===== config.mk =====
export PLATFORM = asap7
export DESIGN_NAME = fifo_sync_param_flat
export DESIGN_NICKNAME = d
export VERILOG_FILES = /design/src/rtl/fifo_sync_param_if.sv /design/src/rtl/fifo_sync_param.sv /design/src/flat_wrapper.sv
export SDC_FILE = /design/constraint.sdc
export NUM_CORES = 1
export LEC_CHECK = 0
export ABC_AREA = 1
export BUFFER_PORTS_ARGS = -buffer_cell BUFx2_ASAP7_75t_R
export CORE_UTILIZATION = 55
export CORNER = BC
export CTS_BUF_LIST = BUFx4_ASAP7_75t_R
export CTS_CLUSTER_DIAMETER = 30
export DETAILED_ROUTE_END_ITERATION = 12
export PLACE_DENSITY = 0.75
export SKIP_CTS_REPAIR_TIMING = 1
export SLEW_MARGIN = 0
export SYNTH_ARGS = -nofsm -noshare
export SYNTH_HDL_FRONTEND = slang
export SYNTH_SLANG_ARGS = --single-unit
export TNS_END_PERCENT = 5

===== constraint.sdc =====
# times in ps, capacitances in fF
create_clock -name Clk -period 450 [get_ports Clk]
set_clock_uncertainty 15 [all_clocks]
set_input_delay 45 -clock Clk [delete_from_list [all_inputs] [get_ports Clk]]
set_output_delay 45 -clock Clk [all_outputs]
set_load 1 [all_outputs]

===== src/rtl/fifo_sync_param_if.sv =====
// Handshake/data bundle between a producer/consumer pair and fifo_sync_param.
// The master modport is the user side; the slave modport is the FIFO itself.
interface fifo_sync_param_if #(
    parameter int DATA_W = 32,
    parameter int ADDR_W = 3
);
    logic              EN;
    logic              WR;
    logic [DATA_W-1:0] dataIn;
    logic              RD;
    logic [DATA_W-1:0] dataOut;
    logic              dataValid;
    logic              EMPTY;
    logic              FULL;
    logic              ALMOST_EMPTY;
    logic              ALMOST_FULL;
    logic [ADDR_W:0]   COUNT;
    logic              OVF;
    logic              UDF;

    modport master (
        output EN, WR, dataIn, RD,
        input  dataOut, dataValid, EMPTY, FULL, ALMOST_EMPTY, ALMOST_FULL, COUNT, OVF, UDF
    );

    modport slave (
        input  EN, WR, dataIn, RD,
        output dataOut, dataValid, EMPTY, FULL, ALMOST_EMPTY, ALMOST_FULL, COUNT, OVF, UDF
    );
endinterface


===== src/rtl/fifo_sync_param.sv =====
// Parametrised single-clock FIFO with registered read data, occupancy flags and error reporting.
// Define FIFO_STICKY_ERR_EN to make OVF/UDF sticky until reset instead of one-cycle pulses.
module fifo_sync_param #(
    parameter int DATA_W   = 32,
    parameter int ADDR_W   = 3,
    parameter int AF_LEVEL = 6,
    parameter int AE_LEVEL = 2
) (
    input logic            Clk,
    input logic            Rst,
    fifo_sync_param_if.slave bus
);
    localparam int DEPTH = 2 ** ADDR_W;
    localparam logic [ADDR_W:0] DEPTH_C = (ADDR_W + 1)'(DEPTH);
    localparam logic [ADDR_W:0] AF_C    = (ADDR_W + 1)'(AF_LEVEL);
    localparam logic [ADDR_W:0] AE_C    = (ADDR_W + 1)'(AE_LEVEL);

    logic [DATA_W-1:0] mem_q [DEPTH];
    logic [DATA_W-1:0] mem_d [DEPTH];
    logic [ADDR_W-1:0] wr_ptr_q, wr_ptr_d;
    logic [ADDR_W-1:0] rd_ptr_q, rd_ptr_d;
    logic [ADDR_W:0]   count_q, count_d;
    logic [DATA_W-1:0] data_out_q, data_out_d;
    logic              data_valid_q, data_valid_d;
    logic              ovf_q, ovf_d;
    logic              udf_q, udf_d;
    logic              rd_ok, wr_ok;
    logic              wr_rej, rd_rej;

    // Acceptance uses pre-edge occupancy; a full FIFO takes a write only alongside a read.
    always_comb begin
        rd_ok  = bus.EN && bus.RD && (count_q != '0);
        wr_ok  = bus.EN && bus.WR && ((count_q != DEPTH_C) || rd_ok);
        wr_rej = bus.EN && bus.WR && !wr_ok;
        rd_rej = bus.EN && bus.RD && !rd_ok;
    end

    always_comb begin
        wr_ptr_d     = wr_ptr_q;
        rd_ptr_d     = rd_ptr_q;
        count_d      = count_q;
        data_out_d   = data_out_q;
        data_valid_d = rd_ok;
        mem_d        = mem_q;

        if (wr_ok) begin
            wr_ptr_d = wr_ptr_q + ADDR_W'(1);
            if (!Rst) begin
                mem_d[wr_ptr_q] = bus.dataIn;
            end
        end
        if (rd_ok) begin
            rd_ptr_d   = rd_ptr_q + ADDR_W'(1);
            data_out_d = mem_q[rd_ptr_q];
        end

        case ({wr_ok, rd_ok})
            2'b10:   count_d = count_q + 1'b1;
            2'b01:   count_d = count_q - 1'b1;
            default: count_d = count_q;
        endcase

`ifdef FIFO_STICKY_ERR_EN
        ovf_d = ovf_q || wr_rej;
        udf_d = udf_q || rd_rej;
`else
        ovf_d = wr_rej;
        udf_d = rd_rej;
`endif
    end

    always_ff @(posedge Clk) begin
        if (Rst) begin
            wr_ptr_q     <= '0;
            rd_ptr_q     <= '0;
            count_q      <= '0;
            data_out_q   <= '0;
            data_valid_q <= 1'b0;
            ovf_q        <= 1'b0;
            udf_q        <= 1'b0;
        end else begin
            wr_ptr_q     <= wr_ptr_d;
            rd_ptr_q     <= rd_ptr_d;
            count_q      <= count_d;
            data_out_q   <= data_out_d;
            data_valid_q <= data_valid_d;
            ovf_q        <= ovf_d;
            udf_q        <= udf_d;
        end
    end

    // Storage survives reset; the pointer reset alone makes old contents unreachable.
    always_ff @(posedge Clk) begin
        mem_q <= mem_d;
    end

    assign bus.dataOut      = data_out_q;
    assign bus.dataValid    = data_valid_q;
    assign bus.COUNT        = count_q;
    assign bus.EMPTY        = (count_q == '0);
    assign bus.FULL         = (count_q == DEPTH_C);
    assign bus.ALMOST_EMPTY = (count_q <= AE_C);
    assign bus.ALMOST_FULL  = (count_q >= AF_C);
    assign bus.OVF          = ovf_q;
    assign bus.UDF          = udf_q;
endmodule


===== src/flat_wrapper.sv =====
// flat-port wrapper written by rule: the top's interface ports become plain ports
module fifo_sync_param_flat 
#(
    parameter int DATA_W   = 32,
    parameter int ADDR_W   = 3,
    parameter int AF_LEVEL = 6,
    parameter int AE_LEVEL = 2
)
  (Clk, Rst, bus_EN, bus_WR, bus_dataIn, bus_RD, bus_dataOut, bus_dataValid, bus_EMPTY, bus_FULL, bus_ALMOST_EMPTY, bus_ALMOST_FULL, bus_COUNT, bus_OVF, bus_UDF);
  fifo_sync_param_if #(.DATA_W(DATA_W), .ADDR_W(ADDR_W)) bus_i ();
  input logic Clk;
  input logic Rst;
  input wire logic [$bits(bus_i.EN)-1:0] bus_EN;
  input wire logic [$bits(bus_i.WR)-1:0] bus_WR;
  input wire logic [$bits(bus_i.dataIn)-1:0] bus_dataIn;
  input wire logic [$bits(bus_i.RD)-1:0] bus_RD;
  output wire logic [$bits(bus_i.dataOut)-1:0] bus_dataOut;
  output wire logic [$bits(bus_i.dataValid)-1:0] bus_dataValid;
  output wire logic [$bits(bus_i.EMPTY)-1:0] bus_EMPTY;
  output wire logic [$bits(bus_i.FULL)-1:0] bus_FULL;
  output wire logic [$bits(bus_i.ALMOST_EMPTY)-1:0] bus_ALMOST_EMPTY;
  output wire logic [$bits(bus_i.ALMOST_FULL)-1:0] bus_ALMOST_FULL;
  output wire logic [$bits(bus_i.COUNT)-1:0] bus_COUNT;
  output wire logic [$bits(bus_i.OVF)-1:0] bus_OVF;
  output wire logic [$bits(bus_i.UDF)-1:0] bus_UDF;
  assign bus_i.EN = bus_EN;
  assign bus_i.WR = bus_WR;
  assign bus_i.dataIn = bus_dataIn;
  assign bus_i.RD = bus_RD;
  assign bus_dataOut = bus_i.dataOut;
  assign bus_dataValid = bus_i.dataValid;
  assign bus_EMPTY = bus_i.EMPTY;
  assign bus_FULL = bus_i.FULL;
  assign bus_ALMOST_EMPTY = bus_i.ALMOST_EMPTY;
  assign bus_ALMOST_FULL = bus_i.ALMOST_FULL;
  assign bus_COUNT = bus_i.COUNT;
  assign bus_OVF = bus_i.OVF;
  assign bus_UDF = bus_i.UDF;
  fifo_sync_param #(.DATA_W(DATA_W), .ADDR_W(ADDR_W), .AF_LEVEL(AF_LEVEL), .AE_LEVEL(AE_LEVEL)) u_core (.Clk(Clk), .Rst(Rst), .bus(bus_i));
endmodule

---- Word level (Yosys, flattened, before mapping) ----
Index checks and enable logic that the tools add are counted.
word-level totals
  input bits .............................. 37
  register bits after elaboration ......... 301
  output and inout port bits .............. 43
cells by class
  equality and inequality tests ........... 4
  add/subtract/negate cells ............... 4
  muxes and demuxes ....................... 7
  bitwise operators ....................... 3
  reduce and logical (&&, ||, !) cells .... 14
  order comparisons ....................... 5
operators by type and width
  kind                                                                   count
  256-bit bitwise mux                                                    1
  32-bit binary-select mux with 3-bit select                             1
  32-bit demux with 3-bit select                                         1
  32-bit 2-to-1 mux                                                      3
  4-bit >= comparator, second input constant                             2
  3-bit inverter with 4-bit output                                       2
  4-bit one-hot mux with 2 select lines                                  1
  1-bit logical AND                                                      7
  3-bit by 1-bit adder with 3-bit output, second input constant          2
  4-bit by 1-bit adder with 4-bit output, second input constant          1
  4-bit == test, second input constant                                   1
  4-bit by 3-bit >= comparator with 1-bit output, second input constant  1
  4-bit by 2-bit <= comparator with 1-bit output, second input constant  1
  4-bit zero test                                                        1
  4-bit by 1-bit < comparator with 1-bit output, second input constant   1
  4-bit inequality test, second input constant                           1
  4-bit nonzero test                                                     1
  4-bit by 1-bit subtractor with 4-bit output, second input constant     1
  2-bit by 1-bit == test with 1-bit output, second input constant        1
  2-bit == test, second input constant                                   1
  1-bit zero test                                                        2
  2-bit AND reduction                                                    1
  2-bit nonzero test                                                     1
  1-bit logical OR                                                       1
  1-bit inverter                                                         1

---- Depth between registers and ports, before layout ----
Gate-level depths: netlist of run 1.
  depth after elaboration ................. 6
  mapped depth ............................ 10
  depth with buffers taken out ............ 9

---- Worst setup path after synthesis of run 1 ----
No wires, ideal clock.
  path type ............................... reg-to-reg
  start ................................... register u_core.count_q[0], in the netlist u_core.bus.COUNT[0]
  end ..................................... register u_core.mem_q[36] (netlist name)
  setup time .............................. 11.3 ps
  path buffers ............................ 1
  required time ........................... 423.7 ps
  slack ................................... 214.3 ps
  data arrival time ....................... 209.4 ps
  period minus slack after synthesis ...... 235.7 ps
  stages on the path, launching flop included .. 10
  cell sequence ........................... DFFHQNx1 -> NAND2x2 -> NOR2x2 -> AOI21x1 -> NAND2x2 -> NOR2x2 -> NAND2x2 -> BUFx12f -> NAND2x2 -> OAI21x1
on the way
  word-level cells in the longest chain between the ends .. 5
  elaborated cells between the ends (all ways) .. 6
RTL lines
  element                            line                   text
  start: declaration                 fifo_sync_param.sv:22  logic [ADDR_W:0] count_q, count_d;
  start signal: assignment           fifo_sync_param.sv:84  count_q <= count_d;
  4-bit nonzero test                 fifo_sync_param.sv:32  rd_ok = bus.EN && bus.RD && (count_q != '0);
  1-bit logical AND                  fifo_sync_param.sv:32
  1-bit logical OR (*)               fifo_sync_param.sv:33  wr_ok = bus.EN && bus.WR && ((count_q != DEPTH_C) || rd_ok);
  1-bit logical AND (*)              fifo_sync_param.sv:33
  2-bit AND reduction (no line) (*)  --
  end signal: assignment             fifo_sync_param.sv:94  mem_q <= mem_d;
  end: declaration                   fifo_sync_param.sv:18  logic [DATA_W-1:0] mem_q [DEPTH];
Every way passes the cells marked *; elsewhere a longest branch is shown, timed or not.
A chain may end at the register's enable or synchronous reset.

---- Worst setup path after layout of run 1 ----
  start ................................... register u_core.count_q[3], in the netlist u_core.bus.COUNT[3]
  end ..................................... register u_core.mem_q[90] (netlist name)
The elaborated chain is that of the path after synthesis.

==> impl_metrics.sql, run 1 <==
INSERT INTO impl_metrics (metric_group, metric, value, unit) VALUES
('routing', 'drt_pre_antenna_iters', '3', ''),
('timing', 'slew_headroom', '37.55', '%'),
('routing', 'drt_drc_violations_left', '0', ''),
('place', 'placement.io_buffers', '79', ''),
('logic_synthesis', 'synthDistinctLibCells', '24', ''),
('timing', 'setup_viol', '0', ''),
('floorplan', 'die_height', '22.21', 'um'),
('worst_setup_path', 'critPathKind', 'reg -> reg', ''),
('floorplan', 'num_rows', '74', ''),
('logic_synthesis', 'ys_ff_latch', '301', ''),
('timing', 'worst_pin_slew', '199.8', 'ps'),
('floorplan', 'floorplan.core_area', '402.4', 'um^2'),
('worst_setup_path', 'cp_num_buf_inv', '2', ''),
('hold_path', 'number_of_instances_on_the_worst_hold_path', '4', ''),
('clocking', 'tritoncts.num_buffers', '51', ''),
('logic_synthesis', 'yosysTopAreaCell', 'DFFHQNx1_ASAP7_75t_R', ''),
('place', 'gp_routability_congestion', '0.5293', ''),
('pwr', 'vdd_ir_drop_max', '2.904', 'mV'),
('logic_synthesis', 'post_synth_xor_area_fraction', '0.2142', '%'),
('grt', 'grt_overflow_total', '0', ''),
('layout', 'final_net_count', '1972', ''),
('clocking', 'clk_path_buf_depth', '3', ''),
('logic_synthesis', 'synth_compound_gate_area_share', '28.17', '%'),
('timing', 'post_layout_minimum_cycle_time', '319.6', 'ps'),
('worst_setup_path', 'critical_path.slowest_cell', 'NAND2x2_ASAP7_75t_R', ''),
('logic_synthesis', 'syn_area', '224.6', 'um^2'),
('layout', 'antenna_cells_inserted', '0', ''),
('timing', 'hold_viol', '0', ''),
('worst_setup_path', 'crit_path_frequent_cell', 'NAND2x2_ASAP7_75t_R', ''),
('floorplan', 'floorplan.io_pins', '80', ''),
('logic_synthesis', 'synth_top_area_share', '39.08', '%'),
('worst_setup_path', 'timing.critical_path.from_type', 'register', ''),
('grt', 'first_global_vias', '13010', ''),
('timing', 'fmax', '3129', 'MHz'),
('timing', 'fin_crit_share', '71.01', '%'),
('grt', 'grt_usage', '9.815', '%'),
('floorplan', 'initial_core_util', '55.81', '%'),
('pwr', 'p_int', '1.808', 'mW'),
('hold_path', 'min_path_type', 'in -> reg', ''),
('logic_synthesis', 'dominant_combinational_cell_family_by_area_after_synthesis', 'compound AO/OA/AOI/OAI gates', ''),
('grt', 'grt_most_used_layer', 'M2', ''),
('job', 'max_cap_viol_count', '0', ''),
('routing', 'drt.antenna.violating_nets', '0', ''),
('logic_synthesis', 'syn-instance-count', '1742', ''),
('layout', 'seq_area', '87.82', 'um^2'),
('place', 'dpl.cell_count', '1891', ''),
('routing', 'via_count', '14270', ''),
('logic_synthesis', 'avgSynthCellArea', '0.1289', 'um^2'),
('pwr', 'seq_power_share', '48.9', '%'),
('clocking', 'worst_setup_hold_path_clk_slew', '13', 'ps'),
('run_status', 'outcome', 'completed', ''),
('pwr', 'clkPwrFrac', '29.1', '%'),
('pwr', 'power_switching_share', '28.12', '%'),
('worst_setup_path', 'flop2flop_setup_slack', '130', 'ps'),
('clocking', 'clock-sinks', '301', ''),
('timing', 'final_max_slew_viol_count', '0', ''),
('routing', 'drt-wirelength-per-cell', '1.902', 'um'),
('worst_setup_path', 'crit_path_end_kind', 'register', ''),
('pwr', 'p_switching', '0.7076', 'mW'),
('worst_setup_path', 'critical_path_depth', '10', ''),
('worst_setup_path', 'timing.critical_path.fanout_max', '24', ''),
('grt', 'global_route.usage.m3', '20.80', '%'),
('grt', 'grt_max_degree', '132', ''),
('layout', 'area_delta_synth_final', '8.654', '%'),
('worst_setup_path', 'worst_path_dominant_cell_family', 'simple AND/OR/NAND/NOR gates', ''),
('layout', 'multiInputGateArea', '112.9', 'um^2'),
('timing', 'rsz_0062_raised_after_global_routing', 'no', ''),
('layout', 'layout_commonest_cell', 'DFFHQNx1_ASAP7_75t_R', ''),
('layout', 'fill_cells', '2099', ''),
('floorplan', 'die_area', '493.2', 'um^2'),
('worst_setup_path', 'reg2regPathDepth', '10', '');
## metrics by stage
stage / cell area, um^2 / setup WS [ps] / hold slack (ps)
5_1_grt: 244.0 / 122.5 / 2.884
6_report: 244.0 / 130.4 / 8.881
3_3_place_gp: 226.5 / 141.1 / 31.13
2_1_floorplan: 224.6 / 214.3 / 30.51
4_1_cts: 234.0 / 137.2 / -31.80
3_5_place_dp: 226.5 / 135.3 / 31.19
## state kept, by name, indices dropped and copies added, names as in the netlist
name                  flops
u_core.mem_q            256
u_core.bus.dataOut       32
u_core.bus.COUNT          4
u_core.rd_ptr_q           3
u_core.wr_ptr_q           3
u_core.bus.OVF            1
u_core.bus.UDF            1
u_core.bus.dataValid      1
## cell usage after synthesis, drive strengths merged
| master | count |
|---|---|
| XOR2 | 3 |
| OR4 | 1 |
| OA21 | 100 |
| INV | 273 |
| NAND2 | 334 |
| NOR2 | 110 |
| BUF | 112 |
| AND3 | 5 |
| AND5 | 1 |
| OR3 | 1 |
| AOI21 | 102 |
| FA | 1 |
| AO21 | 164 |
| DFFHQN | 301 |
| OA211 | 1 |
| AND2 | 3 |
| NOR3 | 1 |
| OAI21 | 229 |
## layout make-up
cell class                 instances  area share [%]
sequential                       301           35.99
clock buffer                      73           3.053
inverter                         273           4.935
clock inverter                     1         0.02390
timing repair buffer             251           7.964
multi-input combinational       1056           46.27
tap                              148           1.769
## worst min-delay path, delay by kind of cell
family	cells	cell delay, ps
buffers and inverters	3	50
AOI/OAI and AO/OA	1	10
## per-layer routing
| metal | routed length (um) | vias to the layer above |
|---|---|---|
| M1 | - | 5851 |
| M2 | 1557 | 7785 |
| M3 | 2059 | 519 |
| M4 | 288 | 119 |
| M5 | 93 | 0 |
| M6 | 0 | 0 |
| M7 | 0 | - |
## path summary, 6_finish.rpt
check,startpoint,endpoint
max,u_core.bus.COUNT[3],u_core.mem_q[90]
min,Rst,u_core.bus.dataOut[6]
max reg2reg,u_core.bus.COUNT[3],u_core.mem_q[90]
min reg2reg,u_core.mem_q[163],u_core.mem_q[163]
## cell families (layout without fill, tap and decap cells)
family | after synthesis | after routing
AOI/OAI and AO/OA | 596 | 596
and+or+nand+nor | 456 | 456
buffers and inverters | 385 | 598
DFF | 301 | 301
xor gates and xnor gates | 3 | 3
adders and majority gates | 1 | 1
## power groups by stage
stage | registers, mW | logic [mW] | clock network [mW]
5_1_grt | 1.23 | 0.581 | 0.775
4_1_cts | 1.23 | 0.527 | 0.739
6_report | 1.23 | 0.554 | 0.733
3_5_place_dp | 1.26 | 0.525 | 0
3_3_place_gp | 1.26 | 0.520 | 0
2_1_floorplan | 1.25 | 0.471 | 0
Power figures use the tool's default switching activity.
==> run 2, diff against run 1 <==
==> constraint.sdc (replaced) <==
# times in ps, capacitances in fF
create_clock -name Clk -period 330 [get_ports Clk]
set_clock_uncertainty 15 [all_clocks]
set_input_delay 33 -clock Clk [delete_from_list [all_inputs] [get_ports Clk]]
set_output_delay 33 -clock Clk [all_outputs]
set_load 1 [all_outputs]
==> impl_metrics.sql, run 2 (synthesis results as in run 1) <==
INSERT INTO impl_metrics (metric_group, metric, value, unit) VALUES
('run_status', 'outcome', 'completed', ''),
('timing', 'fin_crit_share', '87.57', '%'),
('layout', 'top_register', 'u_core.mem_q', ''),
('place', 'placedInstanceArea', '228.6', 'um^2'),
('hold_path', 'number_of_instances_on_the_worst_hold_path', '6', ''),
('floorplan', 'num_rows', '74', ''),
('routing', 'via_count', '14450', ''),
('floorplan', 'floorplan.io_pins', '80', ''),
('worst_setup_path', 'cpPeakStageDelay', '54', 'ps'),
('timing', 'fin_ws', '41.04', 'ps'),
('worst_setup_path', 'critical_path.slowest_cell', 'DFFHQNx1_ASAP7_75t_R', ''),
('floorplan', 'die_height', '22.21', 'um'),
('worst_setup_path', 'crit_path_end_kind', 'register', ''),
('worst_setup_path', 'worst-endpoint-required', '375', 'ps'),
('grt', 'grt_overflow_total', '0', ''),
('layout', 'area_delta_synth_final', '11.17', '%'),
('timing', 'hold_viol', '0', ''),
('clocking', 'worst_setup_hold_path_clk_slew', '13', 'ps'),
('timing', 'final_max_slew_viol_count', '0', ''),
('worst_setup_path', 'crit_path_frequent_cell', 'NAND2x2_ASAP7_75t_R', ''),
('layout', 'fill_cells', '2082', ''),
('worst_setup_path', 'reg2regPathDepth', '10', ''),
('worst_setup_path', 'cp.arrival', '334', 'ps'),
('pwr', 'sum_of_internal_switching_and_leakage_power', '3.518', 'mW'),
('pwr', 'vdd_ir_drop_max', '3.751', 'mV'),
('grt', 'first_global_vias', '13140', ''),
('worst_setup_path', 'crit_path_end', 'u_core.mem_q[32]', ''),
('grt', 'grt_max_degree', '79', ''),
('routing', 'm4_wirelength', '318', 'um'),
('place', 'gp_routability_congestion', '0.5387', ''),
('timing', 'worst_pin_slew', '165.8', 'ps'),
('layout', 'layout-drive-gt1-share', '32.26', '%'),
('routing', 'drtIter0Drc', '158', ''),
('layout', 'layout_commonest_cell', 'DFFHQNx1_ASAP7_75t_R', ''),
('timing', 'rsz_0062_raised_after_global_routing', 'no', ''),
('clocking', 'clock-sinks', '301', ''),
('timing', 'setup_viol', '0', ''),
('worst_setup_path', 'timing.critical_path.fanout_max', '20', ''),
('pwr', 'leakagePower', '166.2', 'nW'),
('timing', 'tns', '0', 'ps'),
('clocking', 'clock_tree.root_cell', 'BUFx4_ASAP7_75t_R', ''),
('routing', 'drt_drc_violations_left', '0', ''),
('layout', 'final_net_count', '2021', ''),
('floorplan', 'die_area', '493.2', 'um^2'),
('clocking', 'worst_skew_pair.late_latency', '73', 'ps'),
('worst_setup_path', 'critPathKind', 'reg -> reg', ''),
('clocking', 'cts_tree', 'done', ''),
('timing', 'slew_headroom', '48.18', '%'),
('floorplan', 'initial_core_util', '55.81', '%'),
('routing', 'detail_route.wirelength', '4.026', 'mm'),
('grt', 'grt_usage', '9.784', '%'),
('floorplan', 'floorplan.core_area', '402.4', 'um^2'),
('timing', 'fin_worst_hold_slack', '8.437', 'ps'),
('timing', 'post_layout_minimum_cycle_time', '289.0', 'ps'),
('pwr', 'power_density', '14090', 'nW/um^2'),
('worst_setup_path', 'flop2flop_setup_slack', '41', 'ps'),
('layout', 'postLayoutCellArea', '249.7', 'um^2'),
('layout', 'layout.cells.most_common_list', '299 x DFFHQNx1_ASAP7_75t_R, 269 x INVx1_ASAP7_75t_R, 252 x BUFx2_ASAP7_75t_R', ''),
('worst_setup_path', 'timing.critical_path.from_type', 'register', ''),
('worst_setup_path', 'cp_launch_point', 'u_core.bus.COUNT[3]', ''),
('place', 'pre_cts_ws', '49.99', 'ps'),
('layout', 'antenna_cells_inserted', '0', ''),
('job', 'max_cap_viol_count', '0', ''),
('routing', 'drt_pre_antenna_iters', '4', ''),
('place', 'placement.io_buffers', '79', ''),
('routing', 'viasPerCell', '6.690', ''),
('hold_path', 'min_path_type', 'in -> reg', ''),
('routing', 'm2_length', '1.544', 'mm'),
('grt', 'grt_pass1_wl', '6.301', 'mm'),
('routing', 'drt-wirelength-per-cell', '1.864', 'um'),
('routing', 'drt.antenna.violating_nets', '0', ''),
('place', 'dp_hpwl', '2.607', 'mm'),
('worst_setup_path', 'rr_endpoint', 'u_core.mem_q[32]', ''),
('clocking', 'tritoncts.num_buffers', '52', ''),
('routing', 'wl_m3', '2.054', 'mm'),
('floorplan', 'die_x', '22.21', 'um'),
('worst_setup_path', 'worstReg2RegStart', 'u_core.bus.COUNT[3]', ''),
('clocking', 'clk_path_buf_depth', '3', ''),
('layout', 'largest_register_ff_count', '256', ''),
('timing', 'fmax', '3461', 'MHz'),
('worst_setup_path', 'worstPathCellList', 'INVx4 > NAND2x2 > NOR2x2 > AOI21x1 > NAND2x2 > NOR2x2 > NAND2x2 > BUFx6f > NAND2x1 > OAI21x1', ''),
('routing', 'top_layer_used', 'M5', ''),
('clocking', 'clock_tree.htree_level_count', '2', '');
-- run 2: worst min-delay path by stage --
stage | from | end | slack [ps]
floorplan | bus_EN | u_core.bus.OVF | 21
finish | bus_dataIn[3] | u_core.mem_q[163] | 8
CTS | bus_dataIn[28] | u_core.mem_q[156] | -45
global route | bus_dataIn[5] | u_core.mem_q[165] | 3
detailed placement | u_core.mem_q[185] | u_core.mem_q[185] | 31
global placement | u_core.mem_q[186] | u_core.mem_q[186] | 31
-- run 2: stage by stage --
stage | util (%) | cells
floorplan | - | 1742
global placement | 56.81 | 1904
detailed placement | 56.81 | 1904
CTS | 58.91 | 1987
global route | 62.04 | 2160
finish | 62.04 | 2160
-- run 2: critical path: cells and delay by family, from the launching register on --
family                 cells  cell delay (ps)
buffers and inverters      2               48
AOI/OAI and AO/OA          2               27
DFF                        1               54
and+or+nand+nor            6              117
-- run 2: metal layers --
metal	up-vias	global-route usage, %
M7	-	0
M6	0	0
M5	0	2.150
M4	127	2.627
M3	542	20.60
M2	7825	22.13
M1	5957	-
-- run 2: layout make-up --
class	instances	area, um^2	area share [%]
clock buffers	82	8.369	3.352
well taps	148	4.316	1.728
inverters	273	12.04	4.823
flip-flops and latches	301	87.82	35.17
multi-input cells	1056	112.9	45.22
repair buffers	299	24.17	9.682
clock inverters	1	0.05832	0.02336
-- run 2: power breakdown --
group,internal [mW],total (mW),switching [mW]
sequential,1.59,1.68,0.0861
clock,0.584,1.07,0.488
combinational,0.364,0.769,0.405
==> run 3, diff against run 2 <==
--- a/config.mk
+++ b/config.mk
@@ -18,4 +18,3 @@
 export SYNTH_ARGS = -nofsm -noshare
 export SYNTH_HDL_FRONTEND = slang
 export SYNTH_SLANG_ARGS = --single-unit
-export TNS_END_PERCENT = 5
==> constraint.sdc (replaced) <==
# times in ps, capacitances in fF
create_clock -name Clk -period 275 [get_ports Clk]
set_clock_uncertainty 15 [all_clocks]
set_input_delay 27.5 -clock Clk [delete_from_list [all_inputs] [get_ports Clk]]
set_output_delay 27.5 -clock Clk [all_outputs]
set_load 1 [all_outputs]
==> impl_metrics.sql, run 3 (synthesis results as in run 1) <==
INSERT INTO impl_metrics (metric_group, metric, value, unit) VALUES
('routing', 'drtIter0Drc', '152', ''),
('layout', 'layout.cells.most_common_list', '299 x DFFHQNx1_ASAP7_75t_R, 272 x BUFx2_ASAP7_75t_R, 269 x INVx1_ASAP7_75t_R', ''),
('layout', 'fill_cells', '2061', ''),
('hold_path', 'min_path_type', 'in -> reg', ''),
('timing', 'rsz_0062_raised_after_global_routing', 'no', ''),
('worst_setup_path', 'flop2flop_setup_slack', '12', 'ps'),
('layout', 'area_delta_synth_final', '12.30', '%'),
('floorplan', 'num_rows', '74', ''),
('run_status', 'outcome', 'completed', ''),
('clocking', 'clock_tree.htree_level_count', '2', ''),
('routing', 'detail_route.wirelength', '4.041', 'mm'),
('timing', 'post_layout_minimum_cycle_time', '263.4', 'ps'),
('timing', 'fin_crit_share', '95.79', '%'),
('grt', 'grt_usage', '9.708', '%'),
('worst_setup_path', 'timing.critical_path.fanout_max', '12', ''),
('routing', 'drt-wirelength-per-cell', '1.844', 'um'),
('layout', 'final_core_utilization', '62.67', '%'),
('timing', 'setup_viol', '0', ''),
('worst_setup_path', 'timing.critical_path.from_type', 'register', ''),
('floorplan', 'floorplan.core_area', '402.4', 'um^2'),
('timing', 'final_max_slew_viol_count', '0', ''),
('pwr', 'vdd_ir_drop_max', '5.257', 'mV'),
('clocking', 'cts_tree', 'done', ''),
('grt', 'grt_max_degree', '48', ''),
('layout', 'layout_commonest_cell', 'DFFHQNx1_ASAP7_75t_R', ''),
('timing', 'slew_headroom', '52.17', '%'),
('worst_setup_path', 'crit_path_end_kind', 'register', ''),
('worst_setup_path', 'cp.arrival', '308', 'ps'),
('place', 'dp_hpwl', '2.595', 'mm'),
('clocking', 'tritoncts.num_buffers', '51', ''),
('pwr', 'leakagePower', '168.6', 'nW'),
('grt', 'grt_pass1_wl', '6.243', 'mm'),
('timing', 'tns', '0', 'ps'),
('routing', 'drt_drc_violations_left', '0', ''),
('clocking', 'clk_path_buf_depth', '3', ''),
('layout', 'final_net_count', '2045', ''),
('place', 'gp_routability_congestion', '0.5321', ''),
('layout', 'antenna_cells_inserted', '0', ''),
('worst_setup_path', 'reg2regPathDepth', '10', ''),
('routing', 'via_count', '14630', ''),
('clocking', 'worst_skew_pair.late_latency', '75', 'ps'),
('worst_setup_path', 'critPathKind', 'reg -> reg', ''),
('clocking', 'worst_setup_hold_path_clk_slew', '13', 'ps'),
('hold_path', 'number_of_instances_on_the_worst_hold_path', '6', ''),
('layout', 'top_register', 'u_core.mem_q', ''),
('floorplan', 'die_height', '22.21', 'um'),
('job', 'max_cap_viol_count', '0', ''),
('routing', 'viasPerCell', '6.675', ''),
('floorplan', 'initial_core_util', '55.81', '%'),
('routing', 'drt.antenna.violating_nets', '0', ''),
('worst_setup_path', 'worst-endpoint-required', '319', 'ps'),
('timing', 'hold_viol', '0', ''),
('layout', 'largest_register_ff_count', '256', ''),
('floorplan', 'floorplan.io_pins', '80', ''),
('layout', 'layout-drive-gt1-share', '33.28', '%'),
('routing', 'drt_pre_antenna_iters', '3', ''),
('floorplan', 'die_x', '22.21', 'um'),
('grt', 'first_global_vias', '13140', ''),
('place', 'placement.io_buffers', '79', ''),
('timing', 'worst_pin_slew', '153.1', 'ps'),
('pwr', 'power_density', '16670', 'nW/um^2'),
('floorplan', 'die_area', '493.2', 'um^2'),
('clocking', 'clock-sinks', '301', ''),
('grt', 'grt_overflow_total', '0', ''),
('timing', 'fmax', '3796', 'MHz'),
('clocking', 'clock_tree.root_cell', 'BUFx4_ASAP7_75t_R', '');
-- run 3: cell types whose count changed in the layout (fill, tap and decap cells not counted), sizes merged --
cell	before	now
BUF	381	399
INV	274	287
-- run 3: routing by layer --
metal  GRT usage (%)  up-vias  share of wire (%)  routed length (um)
M6                 0        0                  0                   0
M2             21.54     7934                 37                1510
M5             2.349        0                2.8                 113
M3             20.91      561                 52                2115
M7                 0        -                  0                   0
M1                 -     6012                  -                   -
M4             2.237      118                7.5                 302
-- run 3: power breakdown --
part	switching [mW]	total, mW	leakage (nW)	internal (mW)
Combinational	0.490	0.926	116	0.436
Clock	0.613	1.27	6.16	0.656
Sequential	0.103	2.01	46.9	1.91
-- run 3: area by class of cell --
type | count | area (um^2) | share of cell area [%]
Tap cell | 148 | 4.316 | 1.711
Clock inverter | 14 | 0.8165 | 0.3237
Multi-Input combinational cell | 1056 | 112.9 | 44.77
Sequential cell | 301 | 87.82 | 34.82
Inverter | 273 | 12.04 | 4.775
Clock buffer | 75 | 7.655 | 3.035
Timing Repair Buffer | 324 | 26.65 | 10.57
-- run 3: metrics by stage --
stage	instance area (um^2)	power (mW)	worst slack, ps	hold slack, ps	std cells
after floorplan	224.6	2.824	39.27	15.26	1742
after global placement	229.7	2.919	19.92	30.47	1909
after detailed placement	229.7	2.929	17.13	30.97	1909
after CTS	238.1	4.157	14.68	-52.23	1998
after global routing	252.2	4.331	6.777	0.6909	2191
final	252.2	4.205	11.58	5.279	2191
-- run 3: worst paths after layout --
check / from / endpoint
worst min register to register: u_core.mem_q[164] / u_core.mem_q[164]
worst max-delay path: u_core.bus.COUNT[3] / u_core.mem_q[236]
worst min-delay path: bus_dataIn[17] / u_core.mem_q[177]
worst max register to register: u_core.bus.COUNT[3] / u_core.mem_q[236]
-- run 3: worst max-delay path, cell delays in order, from the launching register on --
cell and delay [ps]:
DFFHQNx1_ASAP7_75t_R 56, INVx4_ASAP7_75t_R 13, NAND2x2_ASAP7_75t_R 9, NOR2x2_ASAP7_75t_R 9, AOI21x1_ASAP7_75t_R 13, NAND2x2_ASAP7_75t_R 17
NOR2x2_ASAP7_75t_R 19, NAND2x2_ASAP7_75t_R 33, BUFx3_ASAP7_75t_R 38, NAND2x2_ASAP7_75t_R 10, OAI21x1_ASAP7_75t_R 7
